**config.mk**
```make
export PLATFORM = ihp-sg13g2
export DESIGN_NAME = poly_shift
export DESIGN_NICKNAME = d
export VERILOG_FILES = /design/src/rtl/poly_shift.sv
export SDC_FILE = /design/constraint.sdc
export NUM_CORES = 1
export LEC_CHECK = 0
export BUFFER_PORTS_ARGS = -buffer_cell sg13g2_buf_2
export CAP_MARGIN = 20
export CELL_PAD_IN_SITES_DETAIL_PLACEMENT = 1
export CELL_PAD_IN_SITES_GLOBAL_PLACEMENT = 2
export CORE_UTILIZATION = 25
export CTS_CLUSTER_DIAMETER = 50
export DETAILED_ROUTE_END_ITERATION = 8
export HOLD_SLACK_MARGIN = 0.08
export PLACE_DENSITY = 0.76
export SETUP_SLACK_MARGIN = 0.4
export SLEW_MARGIN = 20
export SYNTH_ARGS = -nofsm -noshare
export SYNTH_HDL_FRONTEND = slang
export SYNTH_SLANG_ARGS = --single-unit
```
**constraint.sdc**
```tcl
create_clock -name clk -period 1.45 [get_ports clk]
set_clock_uncertainty 0.2 [all_clocks]
set_input_delay 0.2175 -clock clk [delete_from_list [all_inputs] [get_ports clk]]
set_output_delay 0.2175 -clock clk [all_outputs]
set_load 0.005 [all_outputs]
```
**src/rtl/poly_shift.sv**
```systemverilog
// poly_shift: falling-edge XNOR LFSR / shift register with parallel load, serial and injected-feedback modes.
// Define POLY_SHIFT_WRAP_EN to enable the wrap marker and step counter; otherwise both outputs read 0.
module poly_shift #(
  parameter int                WIDTH    = 9,
  parameter logic [WIDTH-1:0]  TAPS     = WIDTH'(9'h011),
  parameter logic [WIDTH-1:0]  WRAP_VAL = '0
) (
  input  logic             clk,
  input  logic             nRst,
  input  logic             enn,
  input  logic             ld,
  input  logic [WIDTH-1:0] D,
  input  logic [1:0]       mode,
  input  logic             sin,
  output logic [WIDTH-1:0] Q,
  output logic             sOut,
  output logic             wrap,
  output logic [WIDTH-1:0] stepCnt
);

  typedef enum logic [1:0] {
    MODE_HOLD     = 2'b00,
    MODE_POLY     = 2'b01,
    MODE_SERIAL   = 2'b10,
    MODE_POLY_XOR = 2'b11
  } mode_e;

  if (WIDTH < 2 || WIDTH > 17 || $bits(WRAP_VAL) != WIDTH) begin : g_param_check
    $error("poly_shift: WIDTH must be in 2..17");
  end

  mode_e            mode_s;
  logic [WIDTH-1:0] q_q, q_d;
  logic             fb;
  logic             all_ones;

  assign mode_s   = mode_e'(mode);
  assign fb       = ~^(q_q & TAPS);
  assign all_ones = &q_q;

  // All-ones is the XNOR lockup state; poly modes force it to zero.
  always_comb begin
    q_d = q_q;
    if (enn) begin
      if (ld) begin
        q_d = D;
      end else begin
        case (mode_s)
          MODE_POLY:     q_d = all_ones ? '0 : {fb, q_q[WIDTH-1:1]};
          MODE_SERIAL:   q_d = {sin, q_q[WIDTH-1:1]};
          MODE_POLY_XOR: q_d = all_ones ? '0 : {fb ^ sin, q_q[WIDTH-1:1]};
          default:       q_d = q_q;
        endcase
      end
    end
  end

  always_ff @(negedge clk or negedge nRst) begin
    if (!nRst) begin
      q_q <= '0;
    end else begin
      q_q <= q_d;
    end
  end

  assign Q    = q_q;
  assign sOut = q_q[0];

`ifdef POLY_SHIFT_WRAP_EN
  logic             wrap_q, wrap_d;
  logic [WIDTH-1:0] cnt_q, cnt_d;
  logic             poly_step;
  logic             clear_step;

  assign poly_step  = enn && !ld && (mode_s == MODE_POLY || mode_s == MODE_POLY_XOR);
  assign clear_step = enn && (ld || mode_s == MODE_SERIAL);

  // Hold mode and disabled edges keep both wrap and the counter.
  always_comb begin
    wrap_d = wrap_q;
    cnt_d  = cnt_q;
    if (clear_step) begin
      wrap_d = 1'b0;
      cnt_d  = '0;
    end else if (poly_step) begin
      if (q_d == WRAP_VAL) begin
        wrap_d = 1'b1;
        cnt_d  = '0;
      end else begin
        wrap_d = 1'b0;
        cnt_d  = cnt_q + 1'b1;
      end
    end
  end

  always_ff @(negedge clk or negedge nRst) begin
    if (!nRst) begin
      wrap_q <= 1'b0;
      cnt_q  <= '0;
    end else begin
      wrap_q <= wrap_d;
      cnt_q  <= cnt_d;
    end
  end

  assign wrap    = wrap_q;
  assign stepCnt = cnt_q;
`else
  assign wrap    = 1'b0;
  assign stepCnt = '0;
`endif

endmodule

```
==> results.toml, run 1 <==
[floorplan]
die_w_um = 98.2
die_area_sq_um = 9640
initial_core_util_pct = 26.2
well_tap_count = 0
io_pins = 36
std_cell_rows = 16
core_box_area_sq_um = 3800
die_boundary_height_um = 98.2

[finish]
filler_instances = 286
design_area_sq_um = 1750
final_core_utilization_pct = 46.1
n_antenna_cell = 0
ff_latch_area_sq_um = 455
area_growth_pct = 75.8
drive_above_1_share_pct = 36.2
largest_reg_flops = 9
multiInputGateArea_sq_um = 394
layout.nets = 144

[routing]
routed-via-count = 613
drtPass1Iterations = 4
ant_nets = 0
wl_per_cell_um = 23.1
detailedRoute.firstIterationViolations = 35
finalWirelength_um = 2930
detail_route.drc_violations = 0
detail_route.vias_per_cell = 4.83

[cts]
cts_buffer_depth = 2
cts_tree = "done"
clk_pin_slew_ns = 0.03
clk-insertion-delay-late_ns = 0.19
ctsRootBufferMaster = "buf_2"
htree_num_levels = 1
numCtsBuffers = 3
clock_sink_count = 9

[global_routing]
pin_count_of_the_biggest_net_entering_global_routing = 9
first_global_vias = 654
grt_remaining_overflow = 0
antenna_violations_before_repair = 0
grt_util_all_layers_pct = 4.27
grt_pass1_wl_um = 4360

[power]
leakage_nw = 127
vdd_ir_drop_max_uv = 3350
totalPowerFinal_w = 0.000751
cellPowerDensity_nw_per_um2 = 428

[sta]
pins_over_their_fanout_limit = 0
worst_slew_pin_slew_ns = 0.147
unrepaired_setup_endpoints_after_global_routing = "yes"
final-setup-viol-count = 19
fin_ws_ns = -0.151
timing.max_slew.rel_slack_pct = 94.1
hold_viol = 0
final_max_slew_viol_count = 0
fin_setup_tns_ns = -2.37

[critical_path]
criticalPathCategory = "reg -> out"
slowest_delay_ns = 0.19
timing.critical_path.cells = "buf_2"
slack_of_the_worst_reg_to_reg_path_ns = 0.15
r2r.worst_path.cells = 6
timing.critical_path.required_ns = 1.03
critical_path_peak_fanout = 3
path_buf_inv = 1
critical_path.endpoint_type = "primary output"
crit_path_dat_ns = 1.18
crit_family = "flip-flops"
reg_to_reg_start = "Q[4]$_DFFE_NN0P_"
crit_path_start_kind = "flop"
r2r_end = "Q[4]$_DFFE_NN0P_"
worst_path_max_delay_cell = "dfrbpq_2"

[min_path]
worst_hold_path_type = "reg -> reg"
hold_path_depth = 3
hold_path_end = "Q[0]$_DFFE_NN0P_"
holdCritStartpoint = "Q[1]$_DFFE_NN0P_"

[synth]
netlist.area_leader.share_pct = 44.2
post_synthesis_cell_type_with_the_largest_combined_area = "dfrbpq_1"
ys_seq_elements = 9
yosys_warnings = 1
post_synth_instance_area_sq_um = 998
yosysUniqueCellTypes = 22
syn_area_per_cell_sq_um = 14.3
seq_area_frac_synth_pct = 44.2
post_synth_main_area_contributors = "dfrbpq_1 44%, buf_1 8.7%, a22oi_1 8.7%"
netlist_instances = 70

[status]
failed_checks = "negative setup slack"
run_status = "complete, but fails checks"

[placement]
placement_setup_slack_ns = -0.369
placedInstanceArea_sq_um = 1360
port_buffers = 25
post-dp-hpwl_um = 2320
place_congestion = 0.477

[job]
timing.max_cap.violations = 0
-- tightest hold or removal path, stage by stage, from the launching register on --
cell	delay, ns
dfrbpq_2	0.19
buf_1	0.08
inv_1	0.04
o21ai_1	0.06
-- area by class of cell --
cell class / count / share of cell area [%]
clock inverter: 10 / 3.10
tie: 10 / 4.14
clock buffer: 3 / 1.55
sequential: 9 / 26.0
inverter: 10 / 3.10
timing repair buffer: 49 / 39.7
multi-input combinational: 36 / 22.4
-- synthesized netlist by cell type --
cell type	number
and2_1	1
nand3_1	2
a21oi_1	1
a221oi_1	1
xor2_1	1
inv_1	11
or3_1	1
a22oi_1	8
nor2b_1	3
nand2_1	1
a21o_1	1
nand2b_1	2
nand3b_1	1
buf_8	1
buf_1	12
tielo	1
o21ai_1	9
nor4_2	1
nor2b_2	1
dfrbpq_1	9
nand4_1	1
nor3_1	1
-- power by group --
group | switching (W) | internal [W]
sequential | 0.0000115 | 0.000387
combinational | 0.0000848 | 0.000121
clock | 0.0000853 | 0.0000624
-- layer usage --
layer	part of all wire, %	track usage (%)	up-vias	wire length, um
Metal2	56	11.2	272	1660
Metal5	0	0	-	0
Metal4	0.24	0	0	7
Metal1	-	-	337	-
Metal3	43	6.50	4	1270
-- logic make-up after synthesis --
logic type,share of synthesized area [%]
AND/OR/NAND/NOR,16.0
flip-flops,44.2
XOR/XNOR,1.45
buffers and inverters,17.1
other,0.727
AO/OA/AOI/OAI,20.5
-- worst max path at each step --
stage	cells past startpoint	endpoint	slack, ns	start
detailed placement	5	Q[2]$_DFFE_NN0P_	-0.37	enn
CTS	1	sOut	-0.16	Q[0]$_DFFE_NN0P_
global route	1	Q[1]	-0.18	Q[1]$_DFFE_NN0P_
global placement	5	Q[7]$_DFFE_NN0P_	-0.35	enn
finish	1	sOut	-0.15	Q[0]$_DFFE_NN0P_
floorplan	5	Q[2]$_DFFE_NN0P_	-0.21	enn
-- timing repair --
| item | in CTS | in global routing |
|---|---|---|
| setup buffers | 7 | 3 |
| hold buffers | 0 | 0 |
| endpoints found under the setup margin | 28 | 28 |
| gates cloned | 0 | 0 |
| pin swaps | 12 | 4 |
| hold endpoints to repair | 0 | 0 |
| resized for setup | 17 | 2 |
-- placed cells by master, fill, tap and decap left out, drive strengths merged, types with 2 or more instances in the layout --
cell type and n:
nand3 2, tielo 10, inv 20, a22oi 8, nor2b 4, nand2b 2
buf 52, dfrbpq 9, o21ai 9
-- metrics by stage --
step / instances / hold WS (ns)
2_1_floorplan: 79 / 0.0973
3_3_place_gp: 105 / 0.127
3_5_place_dp: 105 / 0.136
4_1_cts: 124 / 0.198
5_1_grt: 127 / 0.232
6_report: 127 / 0.209
Note: power is estimated with default switching activity, not from simulation.
==> inputs of run 2 (changes only) <==
--- a/config.mk
+++ b/config.mk
@@ -6,7 +6,7 @@
 export NUM_CORES = 1
 export LEC_CHECK = 0
 export BUFFER_PORTS_ARGS = -buffer_cell sg13g2_buf_2
-export CAP_MARGIN = 20
+export CAP_MARGIN = 40
 export CELL_PAD_IN_SITES_DETAIL_PLACEMENT = 1
 export CELL_PAD_IN_SITES_GLOBAL_PLACEMENT = 2
 export CORE_UTILIZATION = 25
==> constraint.sdc (replaced) <==
create_clock -name clk -period 1.45 [get_ports clk]
set_clock_uncertainty 0.2 [all_clocks]
set_input_delay 0.2175 -clock clk [delete_from_list [all_inputs] [get_ports clk]]
set_output_delay 0.2175 -clock clk [all_outputs]
set_load 0.1 [all_outputs]
==> run 2 against run 1 <==
Against the previous run:
- the run still ends with negative setup slack unresolved
- worst setup slack worse by 0.091 ns
- worst hold slack better by 0.021 ns
- die area stayed put
- largest power group is now combinational cells
==> results.toml, run 2 (synthesized netlist as in run 1, its figures left out) <==
[status]
run_status = "complete, but fails checks"
failed_checks = "negative setup slack"

[sta]
hold_viol = 0
final_max_slew_viol_count = 0
fin_ws_ns = -0.242
fin_setup_tns_ns = -3.07
pins_over_their_fanout_limit = 0
unrepaired_setup_endpoints_after_global_routing = "yes"
timing.max_slew.rel_slack_pct = 94.3
final-setup-viol-count = 19
worst_slew_pin_slew_ns = 0.143

[placement]
placedInstanceArea_sq_um = 1710
place_congestion = 0.472
port_buffers = 25
post-dp-hpwl_um = 2310
placed_cells = 106

[floorplan]
die_w_um = 98.2
io_pins = 36
core_box_area_sq_um = 3800
std_cell_rows = 16
initial_core_util_pct = 26.2
die_area_sq_um = 9640
well_tap_count = 0
die_boundary_height_um = 98.2

[critical_path]
path_buf_inv = 1
crit_path_start_kind = "flop"
criticalPathCategory = "reg -> out"
worst_path_max_delay_cell = "dfrbpq_2"
timing.critical_path.cells = "buf_16"
slowest_delay_ns = 0.24
critical_path_peak_fanout = 3
reg_to_reg_start = "Q[4]$_DFFE_NN0P_"
crit_path_start = "Q[0]$_DFFE_NN0P_"
crit_family = "flip-flops"
timing.critical_path.required_ns = 1.03
critical_path.endpoint_type = "primary output"
crit_path_dat_ns = 1.27

[cts]
clk-insertion-delay-late_ns = 0.20
clock_sink_count = 9
cts_buffer_depth = 2
ctsRootBufferMaster = "buf_2"
htree_num_levels = 1
numCtsBuffers = 3
clk_pin_slew_ns = 0.03
cts_tree = "done"

[global_routing]
first_global_vias = 669
grt_pass1_wl_um = 4740
pin_count_of_the_biggest_net_entering_global_routing = 9
grt_util_all_layers_pct = 4.72
grt_remaining_overflow = 0
antenna_violations_before_repair = 0

[routing]
detail_route.vias_per_cell = 5.04
finalWirelength_um = 3130
metal3_wirelength_um = 1390
wl_per_cell_um = 25.2
ant_nets = 0
wl_metal2_um = 1740
detailroute.wirelength.metal4_um = 5
drtPass1Iterations = 4
routed-via-count = 625
detail_route.drc_violations = 0
detailedRoute.firstIterationViolations = 61

[finish]
layout.cells.most_common_list = "20 x inv_1, 18 x buf_1, 15 x buf_16"
final_core_utilization_pct = 52.9
n_antenna_cell = 0
filler_instances = 255
layout.nets = 141
design_area_sq_um = 2010
final-instance-count-excl-fill = 124
drive_above_1_share_pct = 35.5
leading_cell_type_in_the_layout_fill_and_taps_excluded = "inv_1"
area_growth_pct = 102
largest_reg_flops = 9

[power]
leakage_nw = 124
netSwitchingPower_w = 0.000397
power.share.sequential_pct = 39.2
intPower_w = 0.000679
cellPowerDensity_nw_per_um2 = 535
switching_share_pct = 36.9
p_comb_share_pct = 46.2
vdd_ir_drop_max_uv = 3950
clock_power_share_pct = 14.6

[job]
timing.max_cap.violations = 0

[min_path]
holdCritStartpoint = "Q[1]$_DFFE_NN0P_"
worst_hold_path_type = "reg -> reg"
## run 2: tightest hold or removal path, stage by stage (launching register included)
cell	delay, ns
dfrbpq_2	0.20
buf_1	0.09
inv_1	0.04
o21ai_1	0.06
## run 2: path summary, 6_finish.rpt
check / endpoint / cells after the start / slack, ns
worst max register to register: Q[5]$_DFFE_NN0P_ / 6 / 0.10
worst min register to register: Q[0]$_DFFE_NN0P_ / 3 / 0.23
min in group asynchronous: Q[0]$_DFFE_NN0P_ / 1 / 0.70
worst min-delay path: Q[0]$_DFFE_NN0P_ / 3 / 0.23
worst max-delay path: sOut / 1 / -0.24
max in group asynchronous: Q[8]$_DFFE_NN0P_ / 2 / 0.26
## run 2: layout make-up
class | count | area (sq um) | area share, %
Clock buffer | 3 | 27.2 | 1.35
Clock inverter | 10 | 54.4 | 2.71
Inverter | 10 | 54.4 | 2.71
Multi-Input combinational cell | 36 | 388 | 19.3
Sequential cell | 9 | 457 | 22.7
Tie cell | 10 | 72.6 | 3.61
Timing Repair Buffer | 46 | 958 | 47.6
## run 2: timing repair
action                                  4_1_cts  5_1_grt
setup buffers                                 4        2
gates resized for setup                      13        0
pin swaps                                     4        2
hold buffers                                  0        0
endpoints found under the setup margin       28       28
## run 2: per-stage QoR
stage	setup slack [ns]	total power, W	hold slack, ns
2_1_floorplan	-0.212	0.000691	0.249
3_3_place_gp	-0.339	0.000913	0.212
3_5_place_dp	-0.361	0.000916	0.214
4_1_cts	-0.249	0.00108	0.228
5_1_grt	-0.289	0.00113	0.248
6_report	-0.242	0.00108	0.230
## run 2: per-layer routing
layer	part of all wire [%]	track usage, %	vias up
Metal1	-	-	332
Metal2	56	12.3	291
Metal3	44	7.20	2
Metal4	0.16	0	0
Metal5	0	0	-
## run 2: power by group through the flow
stage                     Combinational (W)  Clock (W)  Sequential, W
after floorplan                    0.000127  0.0000294       0.000535
after global placement             0.000459  0.0000294       0.000424
after detailed placement           0.000463  0.0000294       0.000424
after CTS                          0.000494   0.000160       0.000422
after global routing               0.000518   0.000185       0.000425
final                              0.000497   0.000157       0.000422
==> inputs of run 3 (changes only) <==
==> constraint.sdc (replaced) <==
create_clock -name clk -period 1.45 [get_ports clk]
set_clock_uncertainty 0.2 [all_clocks]
set_input_delay 0.29 -clock clk [delete_from_list [all_inputs] [get_ports clk]]
set_output_delay 0.29 -clock clk [all_outputs]
set_load 0.1 [all_outputs]
==> run 3 against run 2 <==
Against the previous run:
- the flow still finishes with violations (negative setup slack)
- total power increased by 2.0%
- routed wire length increased by 3.7%
- first-iteration DRC count decreased by 41%
- core utilization increased by 1.6 points
- register-to-register slack improved by 0.03 ns
- combinational power increased by 2%
- sequential share of layout area decreased by 0.66 points
==> results.toml, run 3 (synthesized netlist as in run 1, its figures left out) <==
[status]
run_status = "complete, but fails checks"
failed_checks = "negative setup slack"

[placement]
port_buffers = 25
post-dp-hpwl_um = 2430
place_congestion = 0.472
placement_setup_slack_ns = -0.455

[global_routing]
grt_pass1_wl_um = 5030
grt_util_all_layers_pct = 5.00
antenna_violations_before_repair = 0
first_global_vias = 707
pin_count_of_the_biggest_net_entering_global_routing = 9
grt_remaining_overflow = 0

[sta]
hold_viol = 0
worst_slew_pin_slew_ns = 0.143
fin_worst_hold_slack_ns = 0.232
timing.max_slew.rel_slack_pct = 94.3
unrepaired_setup_endpoints_after_global_routing = "yes"
final_max_slew_viol_count = 0
fin_setup_tns_ns = -4.51
final-setup-viol-count = 19
fin_ws_ns = -0.317
pins_over_their_fanout_limit = 0

[critical_path]
crit_family = "flip-flops"
critical_path_peak_fanout = 3
criticalPathCategory = "reg -> out"
crit_path_start = "Q[0]$_DFFE_NN0P_"
crit_path_start_kind = "flop"
slack_of_the_worst_reg_to_reg_path_ns = 0.13
reg_to_reg_start = "Q[1]$_DFFE_NN0P_"
critical_path.endpoint_type = "primary output"
slowest_delay_ns = 0.23
worst_path_max_delay_cell = "dfrbpq_2"
path_buf_inv = 1
timing.critical_path.cells = "buf_16"
crit_path_dat_ns = 1.28
timing.critical_path.required_ns = 0.96

[finish]
layout.cells.most_common_list = "19 x inv_1, 17 x buf_1, 15 x buf_16"
largest_reg_flops = 9
drive_above_1_share_pct = 39.7
layout.nets = 143
filler_instances = 247
area_growth_pct = 108
leading_cell_type_in_the_layout_fill_and_taps_excluded = "inv_1"
n_antenna_cell = 0

[routing]
detailedRoute.firstIterationViolations = 36
ant_nets = 0
wl_per_cell_um = 25.7
routed-via-count = 636
detail_route.vias_per_cell = 5.05
finalWirelength_um = 3240
detail_route.drc_violations = 0
drtPass1Iterations = 4

[power]
cellPowerDensity_nw_per_um2 = 530
p_comb_share_pct = 46.1
vdd_ir_drop_max_uv = 5220
intPower_w = 0.000686
netSwitchingPower_w = 0.000411
power.share.sequential_pct = 38.3
totalPowerFinal_w = 0.00110
leakage_nw = 122
switching_share_pct = 37.5
clock_power_share_pct = 15.5

[cts]
clock_sink_count = 9
cts_buffer_depth = 2
numCtsBuffers = 3
clk_pin_slew_ns = 0.04
clk-insertion-delay-late_ns = 0.22
ctsRootBufferMaster = "buf_2"
cts_hold_buf = 0
cts_tree = "done"
htree_num_levels = 1

[floorplan]
core_box_area_sq_um = 3800
io_pins = 36
die_w_um = 98.2
well_tap_count = 0
std_cell_rows = 16
die_area_sq_um = 9640
initial_core_util_pct = 26.2
die_boundary_height_um = 98.2

[job]
timing.max_cap.violations = 0

[min_path]
holdCritStartpoint = "Q[2]$_DFFE_NN0P_"
worst_hold_path_type = "reg -> reg"
## run 3: timing repair
action / CTS / global route
gates resized for setup: 14 / 5
setup buffers: 5 / 2
pin swaps: 8 / 3
setup endpoints to repair: 28 / 28
## run 3: power by group through the flow
stage          clock (W)  sequential, W  combinational, W
2_1_floorplan  0.0000294       0.000535          0.000127
3_3_place_gp   0.0000294       0.000424          0.000461
3_5_place_dp   0.0000294       0.000424          0.000465
4_1_cts         0.000167       0.000422          0.000498
5_1_grt         0.000196       0.000425          0.000527
6_report        0.000171       0.000421          0.000506
## run 3: metrics by stage
| stage | utilization, % | area (sq um) | std cells |
|---|---|---|---|
| after detailed placement | 45.5 | 1730 | 107 |
| after global routing | 54.5 | 2070 | 126 |
| final | 54.5 | 2070 | 126 |
| after CTS | 53.4 | 2030 | 124 |
| after floorplan | - | 1100 | 79 |
| after global placement | 45.5 | 1730 | 107 |
## run 3: final timing paths
kind                                          to  cells after the start
worst max-delay path                        Q[0]                      1
worst min-delay path            Q[2]$_DFFE_NN0P_                      3
worst max register to register  Q[4]$_DFFE_NN0P_                      6
worst min register to register  Q[2]$_DFFE_NN0P_                      3
max in group asynchronous       Q[3]$_DFFE_NN0P_                      2
min in group asynchronous       Q[0]$_DFFE_NN0P_                      2
## run 3: tightest hold or removal path, stage by stage (launching register included)
cell and delay, ns:
dfrbpq_2 0.20, buf_1 0.08, a22oi_1 0.06, o21ai_1 0.05
## run 3: layout make-up
type / instances / area, sq um / share of cell area, %
timing repair buffer: 48 / 1000 / 48.4
sequential: 9 / 457 / 22.1
multi-input combinational: 36 / 397 / 19.2
tie: 10 / 72.6 / 3.50
inverter: 10 / 59.9 / 2.89
clock inverter: 10 / 54.4 / 2.63
clock buffer: 3 / 27.2 / 1.31
## run 3: routing by layer
layer / part of all wire (%) / vias to the layer above / wire [um] / track usage (%)
Metal2: 54 / 293 / 1760 / 12.8
Metal4: 0.80 / 0 / 26 / 0
Metal5: 0 / - / 0 / 0
Metal3: 45 / 6 / 1460 / 7.81
Metal1: - / 337 / - / -
